==> src/rtl/button_conditioner_pkg.sv <==
// Shared definitions for the button conditioner: per-button FSM state encoding
// and default timing constants for a 100 MHz system clock.
package game_pkg;

  localparam int STATE_W = 3;

  typedef enum logic [STATE_W-1:0] {
    RELEASED   = 3'd0,
    PRESS_DB   = 3'd1,
    HELD       = 3'd2,
    REPEAT     = 3'd3,
    RELEASE_DB = 3'd4
  } btn_state_t;

  localparam int DEF_NUM_BTN         = 2;
  localparam int DEF_DEBOUNCE_CYCLES = 1_000_000;
  localparam int DEF_REPEAT_EN       = 1;
  localparam int DEF_REPEAT_DELAY    = 50_000_000;
  localparam int DEF_REPEAT_PERIOD   = 10_000_000;
  localparam int DEF_MUTEX           = 1;
  localparam int DEF_CNT_W           = 26;

endpackage

==> src/rtl/button_conditioner_if.sv <==
// Board-side bundle of the button conditioner: enable and raw levels in,
// press/repeat blips and debounced levels out.
interface button_conditioner_if #(
  parameter int NUM_BTN = 2
);
  logic               enable;
  logic [NUM_BTN-1:0] btnRaw;
  logic [NUM_BTN-1:0] blip;
  logic [NUM_BTN-1:0] level;

  modport master (
    output enable,
    output btnRaw,
    input  blip,
    input  level
  );

  modport slave (
    input  enable,
    input  btnRaw,
    output blip,
    output level
  );
endinterface

==> src/rtl/button_conditioner_fsm.sv <==
// One button: 2-FF synchroniser, debounce of both edges and auto-repeat timing.
// evt is combinational and marks the cycle a press or repeat is accepted.
module btn_debounce_fsm
  import game_pkg::*;
#(
  parameter int DEBOUNCE_CYCLES = DEF_DEBOUNCE_CYCLES,
  parameter int REPEAT_EN       = DEF_REPEAT_EN,
  parameter int REPEAT_DELAY    = DEF_REPEAT_DELAY,
  parameter int REPEAT_PERIOD   = DEF_REPEAT_PERIOD,
  parameter int CNT_W           = DEF_CNT_W
) (
  input  logic clk,
  input  logic reset,
  input  logic raw,
  output logic evt,
  output logic level
);

  localparam logic [CNT_W-1:0] DB_LAST     = CNT_W'(DEBOUNCE_CYCLES - 1);
  localparam logic [CNT_W-1:0] DELAY_LAST  = CNT_W'(REPEAT_DELAY - 1);
  localparam logic [CNT_W-1:0] PERIOD_LAST = CNT_W'(REPEAT_PERIOD - 1);

  logic             s1;
  logic             s2;
  btn_state_t       state;
  btn_state_t       state_next;
  logic [CNT_W-1:0] cnt;
  logic [CNT_W-1:0] cnt_next;
  logic             level_next;

  always_ff @(posedge clk) begin
    if (!reset) begin
      s1    <= 1'b0;
      s2    <= 1'b0;
      state <= RELEASED;
      cnt   <= '0;
      level <= 1'b0;
    end else begin
      s1    <= raw;
      s2    <= s1;
      state <= state_next;
      cnt   <= cnt_next;
      level <= level_next;
    end
  end

  // Every state change clears cnt; a release always wins over a pending repeat.
  always_comb begin
    state_next = state;
    cnt_next   = cnt;
    level_next = level;
    evt        = 1'b0;
    case (state)
      RELEASED: begin
        if (s2) begin
          state_next = PRESS_DB;
          cnt_next   = '0;
        end
      end
      PRESS_DB: begin
        if (!s2) begin
          state_next = RELEASED;
          cnt_next   = '0;
        end else if (cnt == DB_LAST) begin
          state_next = HELD;
          cnt_next   = '0;
          evt        = 1'b1;
          level_next = 1'b1;
        end else begin
          cnt_next = cnt + CNT_W'(1);
        end
      end
      HELD: begin
        if (!s2) begin
          state_next = RELEASE_DB;
          cnt_next   = '0;
        end else if (REPEAT_EN != 0) begin
          if (cnt == DELAY_LAST) begin
            state_next = REPEAT;
            cnt_next   = '0;
            evt        = 1'b1;
          end else begin
            cnt_next = cnt + CNT_W'(1);
          end
        end
      end
      REPEAT: begin
        if (!s2) begin
          state_next = RELEASE_DB;
          cnt_next   = '0;
        end else if (cnt == PERIOD_LAST) begin
          cnt_next = '0;
          evt      = 1'b1;
        end else begin
          cnt_next = cnt + CNT_W'(1);
        end
      end
      RELEASE_DB: begin
        if (s2) begin
          state_next = HELD;
          cnt_next   = '0;
        end else if (cnt == DB_LAST) begin
          state_next = RELEASED;
          cnt_next   = '0;
          level_next = 1'b0;
        end else begin
          cnt_next = cnt + CNT_W'(1);
        end
      end
      default: begin
        state_next = RELEASED;
        cnt_next   = '0;
      end
    endcase
  end

endmodule

==> src/rtl/button_conditioner.sv <==
// Conditions NUM_BTN raw push-buttons into registered single-cycle blips,
// gated by enable and optionally suppressed when buttons blip together.
module button_conditioner
  import game_pkg::*;
#(
  parameter int NUM_BTN         = DEF_NUM_BTN,
  parameter int DEBOUNCE_CYCLES = DEF_DEBOUNCE_CYCLES,
  parameter int REPEAT_EN       = DEF_REPEAT_EN,
  parameter int REPEAT_DELAY    = DEF_REPEAT_DELAY,
  parameter int REPEAT_PERIOD   = DEF_REPEAT_PERIOD,
  parameter int MUTEX           = DEF_MUTEX,
  parameter int CNT_W           = DEF_CNT_W
) (
  input logic                 Clk100M,
  input logic                 reset,
  button_conditioner_if.slave bus
);

  logic [NUM_BTN-1:0] evt;
  logic [NUM_BTN-1:0] lvl;
  logic [NUM_BTN-1:0] blip_q;
  logic               multi;
  logic               drop;

  for (genvar i = 0; i < NUM_BTN; i++) begin : g_btn
    btn_debounce_fsm #(
      .DEBOUNCE_CYCLES (DEBOUNCE_CYCLES),
      .REPEAT_EN       (REPEAT_EN),
      .REPEAT_DELAY    (REPEAT_DELAY),
      .REPEAT_PERIOD   (REPEAT_PERIOD),
      .CNT_W           (CNT_W)
    ) u_fsm (
      .clk   (Clk100M),
      .reset (reset),
      .raw   (bus.btnRaw[i]),
      .evt   (evt[i]),
      .level (lvl[i])
    );
  end

  // Clearing the lowest set bit leaves something only if two or more events fired.
  assign multi = (evt & (evt - NUM_BTN'(1))) != '0;
  assign drop  = (MUTEX != 0) && multi;

  always_ff @(posedge Clk100M) begin
    if (!reset) begin
      blip_q <= '0;
    end else begin
      blip_q <= evt & {NUM_BTN{bus.enable}} & ~{NUM_BTN{drop}};
    end
  end

  assign bus.blip  = blip_q;
  assign bus.level = lvl;

endmodule

==> src/flat_wrapper.sv <==
// flat-port wrapper written by rule: the top's interface ports become plain ports
module button_conditioner_flat import game_pkg::*;
#(
  parameter int NUM_BTN         = DEF_NUM_BTN,
  parameter int DEBOUNCE_CYCLES = DEF_DEBOUNCE_CYCLES,
  parameter int REPEAT_EN       = DEF_REPEAT_EN,
  parameter int REPEAT_DELAY    = DEF_REPEAT_DELAY,
  parameter int REPEAT_PERIOD   = DEF_REPEAT_PERIOD,
  parameter int MUTEX           = DEF_MUTEX,
  parameter int CNT_W           = DEF_CNT_W
)
  (Clk100M, reset, bus_enable, bus_btnRaw, bus_blip, bus_level);
  button_conditioner_if #(.NUM_BTN(NUM_BTN)) bus_i ();
  input logic Clk100M;
  input logic reset;
  input wire logic [$bits(bus_i.enable)-1:0] bus_enable;
  input wire logic [$bits(bus_i.btnRaw)-1:0] bus_btnRaw;
  output wire logic [$bits(bus_i.blip)-1:0] bus_blip;
  output wire logic [$bits(bus_i.level)-1:0] bus_level;
  assign bus_i.enable = bus_enable;
  assign bus_i.btnRaw = bus_btnRaw;
  assign bus_blip = bus_i.blip;
  assign bus_level = bus_i.level;
  button_conditioner #(.NUM_BTN(NUM_BTN), .DEBOUNCE_CYCLES(DEBOUNCE_CYCLES), .REPEAT_EN(REPEAT_EN), .REPEAT_DELAY(REPEAT_DELAY), .REPEAT_PERIOD(REPEAT_PERIOD), .MUTEX(MUTEX), .CNT_W(CNT_W)) u_core (.Clk100M(Clk100M), .reset(reset), .bus(bus_i));
endmodule
==> config.mk <==
export PLATFORM = asap7
export DESIGN_NAME = button_conditioner_flat
export DESIGN_NICKNAME = d
export VERILOG_FILES = /design/src/rtl/button_conditioner_pkg.sv /design/src/rtl/button_conditioner_if.sv /design/src/rtl/button_conditioner_fsm.sv /design/src/rtl/button_conditioner.sv /design/src/flat_wrapper.sv
export SDC_FILE = /design/constraint.sdc
export NUM_CORES = 1
export LEC_CHECK = 0
export ABC_AREA = 1
export CORE_MARGIN = 1.5
export CORE_UTILIZATION = 64
export CORNER = TC
export CTS_CLUSTER_SIZE = 40
export DETAILED_ROUTE_END_ITERATION = 10
export DONT_BUFFER_PORTS = 1
export GPL_TIMING_DRIVEN = 0
export HOLD_SLACK_MARGIN = 12.0
export PLACE_DENSITY_LB_ADDON = 0.15
export SYNTH_ARGS = -nofsm -noshare
export SYNTH_HDL_FRONTEND = slang
export SYNTH_HIERARCHICAL = 1
export SYNTH_MINIMUM_KEEP_SIZE = 0
export SYNTH_SLANG_ARGS = --single-unit
export TNS_END_PERCENT = 5
==> constraint.sdc <==
# times in ps, capacitances in fF
create_clock -name Clk100M -period 340 [get_ports Clk100M]
set_input_delay 51 -clock Clk100M [delete_from_list [all_inputs] [get_ports Clk100M]]
set_output_delay 51 -clock Clk100M [all_outputs]
set_load 3 [all_outputs]
==> asap7_excerpts/config.mk <==
# Some lines of asap7/config.mk
# The design's config.mk overrides what is set with ?=.
export DONT_USE_CELLS          = *x1p*_ASAP7* *xp*_ASAP7*
export DONT_USE_CELLS          += SDF* ICG*
export IO_PLACER_H             ?= M4
export IO_PLACER_V             ?= M5
export PLACE_DENSITY ?= 0.60
export MIN_ROUTING_LAYER       ?= M2
export MIN_CLK_ROUTING_LAYER   ?= M4
export MAX_ROUTING_LAYER       ?= M7
==> asap7_excerpts/tech.lef <==
# Some lines of asap7/lef/asap7_tech_1x_201209.lef
LAYER M1
  TYPE ROUTING ;
  DIRECTION VERTICAL ;
  PITCH 0.036 ;
  WIDTH 0.018 ;
END M1
LAYER M2
  TYPE ROUTING ;
  DIRECTION HORIZONTAL ;
  WIDTH 0.018 ;
  PITCH 0.045 0.036 ;
END M2
LAYER M3
  TYPE ROUTING ;
  DIRECTION VERTICAL ;
  PITCH 0.036 ;
  WIDTH 0.018 ;
END M3
LAYER M4
  TYPE ROUTING ;
  DIRECTION HORIZONTAL ;
  PITCH 0.048 ;
  WIDTH 0.024 ;
END M4
LAYER M5
  TYPE ROUTING ;
  DIRECTION VERTICAL ;
  PITCH 0.048 ;
  WIDTH 0.024 ;
END M5
LAYER M6
  TYPE ROUTING ;
  DIRECTION HORIZONTAL ;
  PITCH 0.064 ;
  WIDTH 0.032 ;
END M6
LAYER M7
  TYPE ROUTING ;
  DIRECTION VERTICAL ;
  PITCH 0.064 ;
  WIDTH 0.032 ;
  TYPE ROUTING ;
  DIRECTION VERTICAL ;
END M7
# Some lines of asap7/lef/asap7sc7p5t_28_R_1x_220121a.lef
SITE asap7sc7p5t
  CLASS CORE ;
  SIZE 0.054 BY 0.270 ;
END asap7sc7p5t
==> asap7_excerpts/setRC.tcl <==
# Some lines of asap7/setRC.tcl
# kohm/um and fF/um, for estimates until the routed wires are extracted.
set_layer_rc -layer M2 -resistance 4.62311E-02 -capacitance 1.84542E-01
set_layer_rc -layer M3 -resistance 3.63251E-02 -capacitance 1.53955E-01
set_layer_rc -layer M4 -resistance 2.03083E-02 -capacitance 1.89434E-01
set_layer_rc -layer M5 -resistance 1.93005E-02 -capacitance 1.71593E-01
set_layer_rc -layer M6 -resistance 1.18619E-02 -capacitance 1.76146E-01
set_layer_rc -layer M7 -resistance 1.25311E-02 -capacitance 1.47030E-01
set_wire_rc -signal -resistance 3.23151E-02 -capacitance 1.73323E-01
set_wire_rc -clock -resistance 5.13971E-02 -capacitance 1.44549E-01
==> asap7_excerpts/cells.lib <==
/* An excerpt, not the whole library; the values are those that the flow read. Cells: for some kinds
   of gate, the type with the most instances after synthesis (run 1). Some cells of the worst setup
   path after layout (run 1) are included. Delay tables are given for some arcs of that path, cut to
   the rows and columns near its slews and loads. Units and nominal conditions, the same in each
   file, are given once. Other cells, attributes and tables are omitted. */
/* asap7/lib/NLDM/asap7sc7p5t_AO_RVT_TT_nldm_211120.lib.gz */
library (asap7sc7p5t_AO_RVT_TT_nldm_211120) {
  delay_model : table_lookup;
  capacitive_load_unit (1,ff);
  leakage_power_unit : "1pW";
  time_unit : "1ps";
  voltage_unit : "1V";
  nom_temperature : 25;
  nom_voltage : 0.7;
  operating_conditions (PVT_0P7V_25C) {
    process : 1;
    temperature : 25;
    voltage : 0.7;
  }
  lu_table_template (delay_template_7x7_x1) {
    variable_1 : input_net_transition;
    variable_2 : total_output_net_capacitance;
  }
  cell (AOI21x1_ASAP7_75t_R) {
    area : 0.11664;
    pin (Y) {
      direction : output;
      function : "(!A1 * !B) + (!A2 * !B)";
      timing () {
        related_pin : "A2";
        timing_sense : negative_unate;
        timing_type : combinational;
        cell_rise (delay_template_7x7_x1) {
          index_1 ("10, 20, 40");
          index_2 ("0.36, 0.72, 1.44");
          values ( \
            "10.205, 11.6247, 14.4887", \
            "12.4691, 14.1163, 17.1697", \
            "15.6743, 17.6764, 21.3561" \
          );
        }
      }
    }
    pin (A1) {
      direction : input;
      capacitance : 1.11252;
    }
    pin (A2) {
      direction : input;
      capacitance : 0.963289;
    }
    pin (B) {
      direction : input;
      capacitance : 1.13437;
    }
  }
}
/* asap7/lib/NLDM/asap7sc7p5t_INVBUF_RVT_TT_nldm_220122.lib.gz */
library (asap7sc7p5t_INVBUF_RVT_TT_nldm_211120) {
  lu_table_template (delay_template_7x7_x1) {
    variable_1 : input_net_transition;
    variable_2 : total_output_net_capacitance;
  }
  cell (BUFx6f_ASAP7_75t_R) {
    area : 0.1458;
    pin (Y) {
      direction : output;
      function : "A";
      timing () {
        related_pin : "A";
        timing_sense : positive_unate;
        timing_type : combinational;
        cell_rise (delay_template_7x7_x1) {
          index_1 ("20, 40");
          index_2 ("5.76, 11.52, 23.04");
          values ( \
            "22.1322, 26.3731, 34.3126", \
            "27.1907, 31.4782, 39.4574" \
          );
        }
      }
    }
    pin (A) {
      direction : input;
      capacitance : 1.20287;
    }
  }
  cell (INVx1_ASAP7_75t_R) {
    area : 0.04374;
    leakage_power () {
      value : 51.1588;
    }
    pin (Y) {
      direction : output;
      function : "!A";
    }
    pin (A) {
      direction : input;
      capacitance : 0.619928;
    }
  }
}
/* asap7/lib/NLDM/asap7sc7p5t_SIMPLE_RVT_TT_nldm_211120.lib.gz */
library (asap7sc7p5t_SIMPLE_RVT_TT_nldm_211120) {
  lu_table_template (delay_template_7x7_x1) {
    variable_1 : input_net_transition;
    variable_2 : total_output_net_capacitance;
  }
  cell (NAND2x1_ASAP7_75t_R) {
    area : 0.08748;
    leakage_power () {
      value : 91.2355;
    }
    pin (Y) {
      direction : output;
      function : "(!A) + (!B)";
    }
    pin (A) {
      direction : input;
      capacitance : 0.990183;
    }
    pin (B) {
      direction : input;
      capacitance : 0.990331;
    }
  }
  cell (NAND3x1_ASAP7_75t_R) {
    area : 0.16038;
    pin (Y) {
      direction : output;
      function : "(!A) + (!B) + (!C)";
      timing () {
        related_pin : "C";
        timing_sense : negative_unate;
        timing_type : combinational;
        cell_rise (delay_template_7x7_x1) {
          index_1 ("20, 40");
          index_2 ("1.44, 2.88, 5.76, 11.52");
          values ( \
            "22.6392, 28.6298, 40.2917, 63.1723", \
            "30.1082, 36.1532, 47.869, 70.7125" \
          );
        }
      }
    }
    pin (A) {
      direction : input;
      capacitance : 1.29358;
    }
    pin (B) {
      direction : input;
      capacitance : 1.26033;
    }
    pin (C) {
      direction : input;
      capacitance : 1.208;
    }
  }
  cell (NOR2x1_ASAP7_75t_R) {
    area : 0.08748;
    leakage_power () {
      value : 82.0628;
    }
    pin (Y) {
      direction : output;
      function : "(!A * !B)";
      timing () {
        related_pin : "A";
        timing_sense : negative_unate;
        timing_type : combinational;
        cell_fall (delay_template_7x7_x1) {
          index_1 ("20, 40, 80, 160");
          index_2 ("0.72, 1.44, 2.88, 5.76, 11.52");
          values ( \
            "13.661, 16.4268, 21.2972, 30.6636, 49.3392", \
            "18.1092, 21.9899, 28.065, 37.7846, 56.781", \
            "24.4864, 29.4085, 37.7984, 50.833, 71.2877", \
            "33.0952, 39.8485, 51.2644, 69.1063, 96.1583" \
          );
        }
      }
    }
    pin (A) {
      direction : input;
      capacitance : 1.00136;
    }
    pin (B) {
      direction : input;
      capacitance : 1.01718;
    }
  }
}
# The excerpt's cells in the synthesized netlist (run 1)
[synth_cells_by_type] cell_type="NAND2x1" n=140 total_area_um2=12.247
[synth_cells_by_type] cell_type="NOR2x1" n=88 total_area_um2=7.698
[synth_cells_by_type] cell_type="INVx1" n=76 total_area_um2=3.324
[synth_cells_by_type] cell_type="AOI21x1" n=73 total_area_um2=8.515
[synth_cells_by_type] cell_type="NAND3x1" n=25 total_area_um2=4.010
[synth_cells_by_type] cell_type="BUFx6f" n=4 total_area_um2=0.583
[synth_cells_by_type] cell_type="other types (24)" n=310 total_area_um2=44.002
[synth_cells_by_type] cell_type="total" n=716 total_area_um2=80.380

# Cell delays on the worst setup path of the routed design (run 1)
# Extracted parasitics: loads include the wires, and delays are computed at the effective capacitance, not at the whole load.
[layout_launch] kind="register to register" launch_clock_arrival_ps=63.3
[layout_arcs] cell_type="DFFHQNx1" arc="CLK to QN" edges="rise to rise" wire_delay_in_ps=0.0 input_transition_ps=22.5 fanout=5 load_cap_fF=4.37 arc_delay_ps=72.0
[layout_arcs] cell_type="NOR2x1" arc="A to Y" edges="rise to fall" wire_delay_in_ps=0.6 input_transition_ps=51.3 fanout=2 load_cap_fF=2.42 arc_delay_ps=28.6
[layout_arcs] cell_type="NAND3x1" arc="C to Y" edges="fall to rise" wire_delay_in_ps=0.1 input_transition_ps=30.4 fanout=4 load_cap_fF=3.82 arc_delay_ps=36.1
[layout_arcs] cell_type="NOR2x1" arc="A to Y" edges="rise to fall" wire_delay_in_ps=0.8 input_transition_ps=48.4 fanout=3 load_cap_fF=3.59 arc_delay_ps=32.4
[layout_arcs] cell_type="AOI21x1" arc="A2 to Y" edges="fall to rise" wire_delay_in_ps=0.6 input_transition_ps=37.4 fanout=1 load_cap_fF=1.33 arc_delay_ps=20.2
[layout_arcs] cell_type="AOI21x1" arc="B to Y" edges="rise to fall" wire_delay_in_ps=0.1 input_transition_ps=22.9 fanout=6 load_cap_fF=7.78 arc_delay_ps=30.1
[layout_arcs] cell_type="NAND2x2" arc="B to Y" edges="fall to rise" wire_delay_in_ps=0.9 input_transition_ps=56.4 fanout=4 load_cap_fF=5.03 arc_delay_ps=31.9
[layout_arcs] cell_type="BUFx6f" arc="A to Y" edges="rise to rise" wire_delay_in_ps=1.2 input_transition_ps=38.3 fanout=10 load_cap_fF=12.10 arc_delay_ps=29.9
[layout_arcs] cell_type="NAND2x1" arc="B to Y" edges="rise to fall" wire_delay_in_ps=3.3 input_transition_ps=26.1 fanout=1 load_cap_fF=1.32 arc_delay_ps=13.7
[layout_arcs] cell_type="AOI21x1" arc="A2 to Y" edges="fall to rise" wire_delay_in_ps=0.2 input_transition_ps=15.8 fanout=1 load_cap_fF=0.60 arc_delay_ps=12.6
[layout_capture] arrival_time_ps=378.6 t_required_ps=390.1 setup_slack_ps=11.5

==> impl_metrics.csv, run 1 <==
group,metric,value,unit
power_and_ir_drop,cellLeakagePower,78.1,nW
logic_synthesis,ys_seq_area_share,23.9,%
logic_synthesis,ys_ff_latch,66,
global_routing,gr-usage-all-layers,10.1,%
sta,max_transition_margin,68.1,%
cts,clk_transition_reported_paths,23,ps
logic_synthesis,yosys.area.top_type_share,23.9,%
routing,post-route-drc-count,0,
floorplan,ios,9,
floorplan,core.rowCount,41,
sta,timing.final.crit_share,96.6,%
sta,slew_viol_final,0,
logic_synthesis,synth.cell_area,80.4,um2
setup_path,crit_path_max_incr_delay,72,ps
cts,cts-htree-levels,3,
routing,route.final.wire_length,1620,um
global_routing,grt-ovfl-total,0,
logic_synthesis,ys_async_sr_fraction,0,%
logic_synthesis,number_of_synthesis_warnings,35,
setup_path,timing.critical_path.cells,"NOR2x1, NAND3x1, NOR2x1, AOI21x1, AOI21x1, NAND2x2, BUFx6f, NAND2x1, AOI21x1",
place,dp.final_hpwl,1220,um
job,drv_cap,0,
hold_path,holdCritPathClass,"primary input to register",
logic_synthesis,synth.largest_area_cell,"DFFHQNx1_ASAP7_75t_R",
logic_synthesis,post_synth.cell_area_avg,0.112,um2
cts,cts_num_sinks,66,
floorplan,start_util,65.0,%
routing,post_drt_wl_per_cell,1.94,um
sta,fin_skew,4.51,ps
power_and_ir_drop,design_power_total,513,uW
setup_path,timing.critical_path.mode_cell,"AOI21x1_ASAP7_75t_R",
logic_synthesis,yosys-top-cells-count,"NAND2x1_ASAP7_75t_R (140), NOR2x1_ASAP7_75t_R (88), INVx1_ASAP7_75t_R (76), AOI21x1_ASAP7_75t_R (73), DFFHQNx1_ASAP7_75t_R (66)",
floorplan,coreArea,124,um2
place,dp.cells,798,
power_and_ir_drop,powerDensity,5940,nW/um2
setup_path,slowest_cell_on_crit_path,"DFFHQNx1_ASAP7_75t_R",
global_routing,global_route_wire_length_before_repair,2590,um
floorplan,die_height,14.2,um
routing,dr_total_vias,5960,
floorplan,die_area,202,um2
final_layout,post-route-util,69.8,%
setup_path,setup.worst_path.end_class,"register",
status,status,"complete, no violations",
global_routing,grt_max_degree,12,
logic_synthesis,mappedNetlistNets,721,
final_layout,n_fill_cell,668,
logic_synthesis,post_synth_inst_count,716,
sta,setup_viol_count_final,0,
place,finalWeightedCongestion,0.572,
final_layout,syn2layout_area_growth,7.53,%
setup_path,worstPathArrival,379,ps
setup_path,criticalPathCategory,"register to register",
setup_path,critPathLaunchType,"register",
routing,number_of_detailed_route_iterations_in_the_first_pass,4,
cts,tritoncts,"built",
cts,clk_latency,64,ps
cts,cts_max_path_buffers,2,
final_layout,non_filler_cells_in_the_finished_layout,834,
final_layout,multiInputGateArea,54.9,um2
sta,final.min_clock_period,328,ps
routing,post_drt_via_cell_ratio,7.15,
sta,tightestPinTransition,102,ps
final_layout,ant_diodes,0,
sta,hold_viol,0,
final_layout,register_area,19.3,um2
final_layout,drive_above_1_share,21.7,%
floorplan,dieWidth,14.2,um
cts,tritoncts.num_buffers,9,
sta,rsz_0062_raised_after_global_routing,"false",
cts,cts_root_cell,"BUFx4_ASAP7_75t_R",
setup_path,cp_data_required_time,390,ps
final_layout,nNetsFinal,752,
power_and_ir_drop,power.ir.vdd_worst,4590,uV
logic_synthesis,synth_cell_type_count,30,
setup_path,timing.critical_path.fanout_max,10,
routing,ant_nets,0,
global_routing,grt_pass1_vias,5432,
sta,maxClockFrequency,3.04,GHz
place,buffer_ports.inserted,0,
routing,drtIter0Drc,95,
setup_path,regToRegSetupSlack,12,ps
logic_synthesis,synth_top_cells_by_area,"DFFHQNx1_ASAP7_75t_R (24%), NAND2x1_ASAP7_75t_R (15%), AOI21x1_ASAP7_75t_R (11%)",
logic_synthesis,most_common_cell_in_the_netlist,"NAND2x1_ASAP7_75t_R",
logic_synthesis,synthFlopType,"DFFHQNx1_ASAP7_75t_R",
-- per-stage QoR --
stage               setup slack (ps)  cell area (um2)  hold WS (ps)  setup TNS, ps
global route                    4.12             86.4          15.3              0
CTS                             4.49             85.6          18.0              0
global placement               -23.2             82.8          49.7           -391
detailed placement             -23.8             82.8          50.2           -405
finish                          11.5             86.4          20.2              0
floorplan                       12.0             80.4          48.9              0
-- registers in the layout (all words and copies together), names as in the netlist --
register                  count
u_core/bus.blip               2
u_core/g_btn.u_fsm/state      6
u_core/g_btn.u_fsm/s1         2
u_core/g_btn.u_fsm/cnt       52
u_core/g_btn.u_fsm/s2         2
u_core/g_btn.u_fsm/level      2
-- cell families (layout without fill, tap and decap cells) --
logic type | after synthesis | in the layout | synth area share, %
compound gates | 138 | 138 | 18.6
xor+xnor | 2 | 2 | 0.399
simple gates | 400 | 400 | 49.2
buf+inv | 110 | 146 | 7.85
flops | 66 | 66 | 23.9
-- worst paths after layout --
check,start,depth (start not counted),end
worst min register to register,u_core/g_btn[1].u_fsm/s1,1,u_core/g_btn[1].u_fsm/s2
worst max-delay path,u_core/g_btn[1].u_fsm/cnt[4],9,u_core/g_btn[1].u_fsm/cnt[11]
worst max register to register,u_core/g_btn[1].u_fsm/cnt[4],9,u_core/g_btn[1].u_fsm/cnt[11]
worst min-delay path,reset,2,u_core/g_btn[0].u_fsm/level
-- cell usage in the layout, fill, tap and decap left out, types with 9 or more instances in the layout --
cell                    n
NAND2x1_ASAP7_75t_R   139
NOR2x1_ASAP7_75t_R     88
INVx1_ASAP7_75t_R      75
AOI21x1_ASAP7_75t_R    73
DFFHQNx1_ASAP7_75t_R   63
AND3x1_ASAP7_75t_R     40
AND2x2_ASAP7_75t_R     36
AO21x1_ASAP7_75t_R     31
NAND3x1_ASAP7_75t_R    25
BUFx2_ASAP7_75t_R      23
BUFx3_ASAP7_75t_R      22
OA21x2_ASAP7_75t_R     21
OR4x1_ASAP7_75t_R      14
OR3x1_ASAP7_75t_R      11
OAI21x1_ASAP7_75t_R    11
NAND2x2_ASAP7_75t_R    10
BUFx4_ASAP7_75t_R       9
NOR3x1_ASAP7_75t_R      9
-- per-layer routing --
metal  track usage, %  wire (um)  vias up
M4               1.97        158       16
M7                  0          0        -
M2               25.5        673     3229
M3               19.4        766      337
M5               2.29         20        0
M6                  0          0        0
M1                  -          -     2378
-- power by group --
part / switching (mW) / total (mW) / leakage [nW] / internal (mW)
Clock: 0.0893 / 0.185 / 2.40 / 0.0954
Combinational: 0.0663 / 0.0929 / 61.0 / 0.0266
Sequential: 0.00354 / 0.235 / 14.6 / 0.232
Total: 0.159 / 0.513 / 78.1 / 0.354
-- critical path: cells and delay by family, from the launching register on --
family                 cells  cell delay (ps)
AO/OA/AOI/OAI              3               63
buffers and inverters      1               30
flip-flops                 1               72
AND/OR/NAND/NOR            5              143
-- what timing repair did --
item                                    4_1_cts  5_1_grt
hold endpoints to repair                      4        0
gates resized for setup                       0        6
endpoints found under the setup margin       18       48
pin swaps                                     1        4
hold buffers                                  8        0
setup buffers                                 4        8
-- area by class of cell --
| cell class | instances | share of cell area, % |
|---|---|---|
| Buffer | 31 | 3.27 |
| Clock buffer | 14 | 1.99 |
| Clock inverter | 2 | 0.202 |
| Inverter | 79 | 4.07 |
| Multi-Input combinational cell | 540 | 63.5 |
| Sequential cell | 66 | 22.3 |
| Tap cell | 82 | 2.77 |
| Timing Repair Buffer | 20 | 1.89 |
(Power assumes the default switching activity.)
==> run 2: changes to the inputs <==
- ABC_AREA: 1 -> 0
==> impl_metrics.csv, run 2 <==
group,metric,value,unit
status,status,"finished with violations",
status,violations,"negative setup slack",
setup_path,cp_data_required_time,402,ps
logic_synthesis,most_common_cell_in_the_netlist,"DFFHQNx1_ASAP7_75t_R",
logic_synthesis,post_synth_inst_count,494,
sta,timing.final.crit_share,108,%
power_and_ir_drop,seqPwrFrac,50.7,%
global_routing,grt_max_degree,12,
logic_synthesis,synth_top_cells_by_area,"DFFHQNx1_ASAP7_75t_R (33%), AO32x1_ASAP7_75t_R (7.1%), AND3x1_ASAP7_75t_R (5.9%)",
setup_path,setup.worst_path.end_class,"register",
routing,dr_total_vias,4935,
sta,setup_viol_count_final,48,
global_routing,global_route_wire_length_before_repair,2030,um
setup_path,slowest_cell_on_crit_path,"DFFHQNx1_ASAP7_75t_R",
setup_path,critPathLaunch,"u_core/g_btn[0].u_fsm/cnt[1]",
job,drv_cap,0,
final_layout,mostFrequentLayoutCells,"DFFHQNx1_ASAP7_75t_R (64), INVx1_ASAP7_75t_R (61), BUFx2_ASAP7_75t_R (40), AND3x1_ASAP7_75t_R (40), AO32x1_ASAP7_75t_R (36)",
cts,cts_max_path_buffers,2,
setup_path,crit_path_max_incr_delay,71,ps
global_routing,gr-usage-all-layers,9.53,%
power_and_ir_drop,power.ir.vdd_worst,3170,uV
cts,tritoncts.num_buffers,9,
logic_synthesis,ys_ff_latch,66,
routing,post_drt_wl_per_cell,2.07,um
final_layout,layout_commonest_cell,"DFFHQNx1_ASAP7_75t_R",
final_layout,register_area,19.3,um2
setup_path,critPathLaunchType,"register",
floorplan,coreArea,90.3,um2
floorplan,core.rowCount,35,
final_layout,layout_top_registers,"u_core/g_btn.u_fsm/cnt x52, u_core/g_btn.u_fsm/state x6",
setup_path,regToRegSetupSlack,-28,ps
routing,ant_nets,0,
power_and_ir_drop,p_switching,101,uW
place,buffer_ports.inserted,0,
floorplan,dieWidth,12.6,um
cts,clk_transition_reported_paths,34,ps
logic_synthesis,mappedNetlistNets,499,
final_layout,n_fill_cell,480,
final_layout,registers.top_by_ff_count,"u_core/g_btn.u_fsm/cnt",
routing,drtIter0Drc,127,
final_layout,nNetsFinal,546,
routing,post_drt_via_cell_ratio,8.01,
power_and_ir_drop,p_clk_share,44.4,%
floorplan,ios,9,
setup_path,worstPathArrival,430,ps
logic_synthesis,number_of_synthesis_warnings,35,
hold_path,holdCritPathClass,"primary input to register",
sta,rsz_0062_raised_after_global_routing,"true",
sta,final.min_clock_period,368,ps
sta,fin_hold_ws,18.9,ps
sta,max_transition_margin,65.8,%
setup_path,worst_r2r_endpoint,"u_core/g_btn[0].u_fsm/cnt[25]",
hold_path,whs_path_depth,3,
setup_path,timing.critical_path.buf_inv,1,
final_layout,syn2layout_area_growth,12.9,%
setup_path,path_delay_family,"simple AND/OR/NAND/NOR gates",
power_and_ir_drop,powerDensity,6800,nW/um2
floorplan,die_height,12.6,um
hold_path,timing.hold.worst_endpoint,"u_core/g_btn[1].u_fsm/s1",
cts,clk_latency,65,ps
power_and_ir_drop,cellInternalPower,352,uW
power_and_ir_drop,cellLeakagePower,68.3,nW
routing,number_of_detailed_route_iterations_in_the_first_pass,4,
cts,tritoncts,"built",
logic_synthesis,synthFlopType,"DFFHQNx1_ASAP7_75t_R",
floorplan,start_util,65.3,%
logic_synthesis,yosys.area.top_type_share,32.6,%
final_layout,multiInputGateArea,34.9,um2
final_layout,post-route-util,73.7,%
logic_synthesis,yosys-top-cells-count,"DFFHQNx1_ASAP7_75t_R (66), INVx1_ASAP7_75t_R (61), AND3x1_ASAP7_75t_R (40), AO32x1_ASAP7_75t_R (36), NAND2x1_ASAP7_75t_R (30)",
floorplan,die_area,159,um2
final_layout,drive_above_1_share,32.6,%
logic_synthesis,post_synth.cell_area_avg,0.119,um2
setup_path,r2r-start,"u_core/g_btn[0].u_fsm/cnt[1]",
global_routing,grt-ovfl-total,0,
sta,fin_skew,7.08,ps
logic_synthesis,synth_cell_type_count,32,
global_routing,grt_pass1_vias,4309,
setup_path,timing.critical_path.fanout_max,10,
place,finalWeightedCongestion,0.598,
setup_path,timing.critical_path.mode_cell,"OR3x2_ASAP7_75t_R",
place,dp.final_hpwl,843,um
cts,cts-htree-levels,3,
power_and_ir_drop,power_switching_share,22.2,%
power_and_ir_drop,design_power_total,453,uW
setup_path,timing.critical_path.cells,"OR5x1, OR3x2, NOR2x2, AOI211x1, OR3x2, BUFx6f, AO32x1",
final_layout,ant_diodes,0,
sta,worst_case_setup_margin_in_the_final_layout,-28.3,ps
cts,cts_num_sinks,66,
sta,hold_viol,0,
logic_synthesis,ys_async_sr_fraction,0,%
final_layout,largest_register_ffs,52,
sta,tightestPinTransition,109,ps
logic_synthesis,ys_seq_area_share,32.6,%
routing,route.final.wire_length,1280,um
setup_path,rr_worst_depth,7,
logic_synthesis,synth.largest_area_cell,"DFFHQNx1_ASAP7_75t_R",
power_and_ir_drop,share_comb_of_total_power,4.9,%
routing,post-route-drc-count,0,
logic_synthesis,synth.cell_area,59.0,um2
sta,slew_viol_final,0,
cts,cts_root_cell,"BUFx2_ASAP7_75t_R",
hold_path,hold_path_startpoint,"bus_btnRaw[1]",
sta,maxClockFrequency,2.71,GHz
setup_path,criticalPathCategory,"register to register",
-- run 2: worst max-delay path by stage --
stage                                    end  slack (ps)  cells past startpoint
2_1_floorplan  u_core/g_btn[1].u_fsm/cnt[23]         -51                      8
4_1_cts        u_core/g_btn[1].u_fsm/cnt[23]         -26                      8
3_3_place_gp   u_core/g_btn[1].u_fsm/cnt[23]         -64                      8
5_1_grt                   u_core/bus.blip[1]         -38                      9
6_report       u_core/g_btn[0].u_fsm/cnt[25]         -28                      7
3_5_place_dp   u_core/g_btn[1].u_fsm/cnt[23]         -68                      8
-- run 2: logic make-up (layout without fill, tap and decap cells) --
family / Yosys count / in the layout / synth area share [%]
buffers and inverters: 90 / 142 / 8.50
XOR/XNOR: 12 / 12 / 3.26
AND/OR/NAND/NOR: 227 / 227 / 36.4
AO/OA/AOI/OAI: 99 / 99 / 19.2
flip-flops: 66 / 66 / 32.6
-- run 2: power groups by stage --
stage | clock network (mW) | registers, mW | logic [mW]
global route | 0.209 | 0.230 | 0.0229
floorplan | 0 | 0.240 | 0.0156
finish | 0.201 | 0.230 | 0.0220
detailed placement | 0 | 0.240 | 0.0190
CTS | 0.201 | 0.230 | 0.0211
global placement | 0 | 0.240 | 0.0190
-- run 2: routing by layer --
| layer | up-vias | track usage [%] | routed length [um] |
|---|---|---|---|
| M1 | 1879 | - | - |
| M7 | - | 0 | 0 |
| M3 | 419 | 18.4 | 606 |
| M2 | 2621 | 23.7 | 461 |
| M5 | 0 | 1.87 | 14 |
| M6 | 0 | 0 | 0 |
| M4 | 16 | 2.36 | 192 |
-- run 2: per-stage QoR --
step	cell area (um2)	std cells	setup TNS (ps)	setup WS [ps]
after detailed placement	61.0	564	-1126	-68.5
after global placement	61.0	564	-998	-64.0
after CTS	66.3	614	-713	-26.5
after global routing	66.6	616	-1313	-38.1
final	66.6	616	-1007	-28.3
after floorplan	59.0	494	-138	-51.4
-- run 2: worst reg2reg max path: stages (launching register included) --
cell                  delay (ps)
DFFHQNx1_ASAP7_75t_R          71
OR5x1_ASAP7_75t_R             66
OR3x2_ASAP7_75t_R             52
NOR2x2_ASAP7_75t_R            18
AOI211x1_ASAP7_75t_R          43
OR3x2_ASAP7_75t_R             59
BUFx6f_ASAP7_75t_R            27
AO32x1_ASAP7_75t_R            32
-- run 2: timing repair --
item | in CTS | in global routing
resized for setup | 12 | 3
cloned | 1 | 0
hold endpoints to repair | 8 | 3
setup buffers | 26 | 1
hold buffers | 7 | 2
endpoints found under the setup margin | 48 | 50
pin swaps | 22 | 21
-- run 2: layout make-up --
class,count,share of cell area (%)
buffer,27,3.46
clock buffer,15,3.13
clock inverter,1,0.109
inverter,62,4.09
multi-input combinational,338,52.4
sequential,66,28.9
tap,70,3.07
timing repair buffer,37,4.75
==> run 3: changes to the inputs <==
- CORE_UTILIZATION: 64 -> 63
- PLACE_DENSITY: not set -> 0.81
- PLACE_DENSITY_LB_ADDON: 0.15 -> not set
- SYNTH_HIERARCHICAL: 1 -> not set
- SYNTH_MINIMUM_KEEP_SIZE: 0 -> not set
==> impl_metrics.csv, run 3 <==
group,metric,value,unit
setup_path,timing.critical_path.buf_inv,1,
final_layout,layout_top_registers,"u_core.g_btn.u_fsm.cnt x52, u_core.g_btn.u_fsm.state x6",
setup_path,worst-path-stages,7,
final_layout,ant_diodes,0,
status,status,"finished with violations",
sta,worst_case_setup_margin_in_the_final_layout,-13.0,ps
logic_synthesis,synth.largest_area_cell,"DFFHQNx1_ASAP7_75t_R",
logic_synthesis,synth_cell_type_count,29,
sta,finalSetupTns,-47.0,ps
global_routing,grt_pass1_vias,4109,
logic_synthesis,post_synth.cell_area_avg,0.119,um2
sta,final.min_clock_period,353,ps
logic_synthesis,ys_async_sr_fraction,0,%
sta,tightestPinTransition,63.0,ps
cts,tritoncts,"built",
global_routing,grt_max_degree,13,
logic_synthesis,ys_ff_latch,66,
setup_path,slowest_cell_on_crit_path,"DFFHQNx1_ASAP7_75t_R",
setup_path,criticalPathCategory,"register to register",
cts,clk_latency,68,ps
sta,rsz_0062_raised_after_global_routing,"true",
floorplan,coreArea,86.3,um2
final_layout,largest_register_ffs,52,
final_layout,post-route-util,72.7,%
place,placement.setup.worst_slack,-43.2,ps
power_and_ir_drop,power.ir.vdd_worst,3420,uV
setup_path,timing.critical_path.cells,"BUFx6f, OR5x1, OR3x2, OR4x2, OR5x1, NAND2x1, AND5x1",
routing,post_drt_wl_per_cell,2.06,um
setup_path,critPathLaunch,"u_core.g_btn[1].u_fsm.cnt[3]",
logic_synthesis,yosys.area.top_type_share,34.5,%
floorplan,core.rowCount,34,
logic_synthesis,most_common_cell_in_the_netlist,"DFFHQNx1_ASAP7_75t_R",
final_layout,multiInputGateArea,31.9,um2
setup_path,crit_path_max_incr_delay,59,ps
sta,max_transition_margin,80.3,%
global_routing,grt_util_m2,22.6,%
setup_path,path_delay_family,"simple AND/OR/NAND/NOR gates",
final_layout,n_fill_cell,434,
logic_synthesis,synth_top_cells_by_area,"DFFHQNx1_ASAP7_75t_R (34%), OR3x1_ASAP7_75t_R (7.1%), AND4x1_ASAP7_75t_R (5.9%)",
logic_synthesis,number_of_synthesis_warnings,1,
logic_synthesis,synthFlopType,"DFFHQNx1_ASAP7_75t_R",
setup_path,setup.worst_path.end_class,"register",
routing,drtIter0Drc,149,
hold_path,holdCritPathClass,"primary input to register",
cts,cts_num_sinks,66,
setup_path,critPathLaunchType,"register",
final_layout,drive_above_1_share,27.5,%
cts,cts_max_path_buffers,2,
place,dp.cells,537,
logic_synthesis,ys_seq_area_share,34.5,%
routing,route.final.wire_length,1210,um
logic_synthesis,yosys-top-cells-count,"DFFHQNx1_ASAP7_75t_R (66), INVx1_ASAP7_75t_R (50), OR3x1_ASAP7_75t_R (45), AND3x1_ASAP7_75t_R (35), NAND2x1_ASAP7_75t_R (34)",
global_routing,gr-usage-all-layers,9.37,%
final_layout,registers.top_by_ff_count,"u_core.g_btn.u_fsm.cnt",
floorplan,die_area,154,um2
setup_path,rr_worst_depth,7,
cts,tritoncts.num_buffers,9,
cts,cts_root_cell,"BUFx2_ASAP7_75t_R",
status,violations,"negative setup slack",
sta,timing.final.crit_share,104,%
cts,cts-htree-levels,3,
power_and_ir_drop,cellLeakagePower,63.2,nW
cts,clk_transition_reported_paths,36,ps
final_layout,register_area,19.3,um2
global_routing,global_route_wire_length_before_repair,1890,um
sta,slew_viol_final,0,
setup_path,worstPathArrival,405,ps
routing,dr_total_vias,4711,
sta,setup_viol_count_final,10,
final_layout,syn2layout_area_growth,12.3,%
global_routing,grt.m3_usage,18.0,%
routing,number_of_detailed_route_iterations_in_the_first_pass,5,
routing,post-route-drc-count,0,
place,finalWeightedCongestion,0.581,
routing,ant_nets,0,
floorplan,die_height,12.4,um
sta,fin_skew,7.17,ps
setup_path,critical_path.endpoint,"u_core.g_btn[1].u_fsm.cnt[25]",
place,dp.final_hpwl,806,um
power_and_ir_drop,powerDensity,6650,nW/um2
job,drv_cap,0,
setup_path,regToRegSetupSlack,-13,ps
global_routing,grt-ovfl-total,0,
floorplan,dieWidth,12.4,um
final_layout,mostFrequentLayoutCells,"DFFHQNx1_ASAP7_75t_R (65), INVx1_ASAP7_75t_R (50), BUFx2_ASAP7_75t_R (45)",
setup_path,r2r-start,"u_core.g_btn[1].u_fsm.cnt[3]",
final_layout,non_filler_cells_in_the_finished_layout,585,
setup_path,timing.critical_path.fanout_max,5,
floorplan,ios,9,
sta,maxClockFrequency,2.83,GHz
sta,hold_viol,0,
global_routing,globalRoute.busiestLayer,"M2",
routing,post_drt_via_cell_ratio,8.05,
logic_synthesis,mappedNetlistNets,474,
setup_path,timing.critical_path.mode_cell,"OR5x1_ASAP7_75t_R",
final_layout,nNetsFinal,517,
setup_path,worst_r2r_endpoint,"u_core.g_btn[1].u_fsm.cnt[25]",
setup_path,cp_data_required_time,392,ps
place,buffer_ports.inserted,0,
floorplan,start_util,64.7,%
final_layout,layout_commonest_cell,"DFFHQNx1_ASAP7_75t_R",
logic_synthesis,post_synth_inst_count,469,
logic_synthesis,synth.cell_area,55.8,um2
global_routing,m4_demand_to_capacity_share_in_global_routing,2.83,%
run 3: metrics by stage:
step,power (mW),area [um2],hold slack (ps)
global route,0.426,62.7,14.3
detailed placement,0.258,57.8,50.7
global placement,0.258,57.8,49.8
floorplan,0.255,55.8,48.9
finish,0.417,62.7,19.2
CTS,0.415,61.3,14.0
run 3: area by class of cell:
cell class	instances	share of cell area [%]
Sequential cell	66	30.7
Timing Repair Buffer	32	4.23
Clock buffer	12	2.12
Clock inverter	4	0.581
Buffer	34	4.74
Multi-Input combinational cell	319	51.0
Inverter	50	3.49
Tap cell	68	3.16
run 3: worst reg2reg max path, stage delays in order (launching register included):
cell and delay, ps:
DFFHQNx1_ASAP7_75t_R 59, BUFx6f_ASAP7_75t_R 23, OR5x1_ASAP7_75t_R 51, OR3x2_ASAP7_75t_R 41, OR4x2_ASAP7_75t_R 54, OR5x1_ASAP7_75t_R 55
NAND2x1_ASAP7_75t_R 15, AND5x1_ASAP7_75t_R 41
run 3: worst min path at each step:
stage,endpoint,from,depth (start not counted),slack [ps]
global placement,u_core.g_btn[1].u_fsm.s2,u_core.g_btn[1].u_fsm.s1,1,50
global route,u_core.bus.blip[1],reset,2,14
detailed placement,u_core.g_btn[1].u_fsm.s2,u_core.g_btn[1].u_fsm.s1,1,51
finish,u_core.g_btn[1].u_fsm.cnt[8],reset,4,19
CTS,u_core.g_btn[1].u_fsm.s1,bus_btnRaw[1],3,14
floorplan,u_core.g_btn[0].u_fsm.s2,u_core.g_btn[0].u_fsm.s1,1,49
run 3: routing by layer:
metal,routed length [um],up-vias
M7,0,-
M3,579,358
M6,0,0
M1,-,1788
M4,162,35
M5,19,0
M2,445,2530
run 3: cell families after synthesis:
group	synth area share, %
AND/OR/NAND/NOR	42.4
buffers and inverters	8.49
flip-flops	34.5
AO/OA/AOI/OAI	12.1
XOR/XNOR	2.59
run 3: power breakdown:
part	internal, mW	leakage [nW]	switching (mW)
logic	0.00892	46.7	0.0132
registers	0.229	14.5	0.00123
clock network	0.0725	2.04	0.0921
total	0.310	63.2	0.106
run 3: timing repair:
action                                 in CTS  in global routing
setup buffers                              10                  8
setup endpoints to repair                  55                 44
pin swaps                                  14                  5
hold buffers                                9                  5
gates cloned                                0                  0
endpoints found under the hold margin      10                  4
gates resized for setup                    11                 12
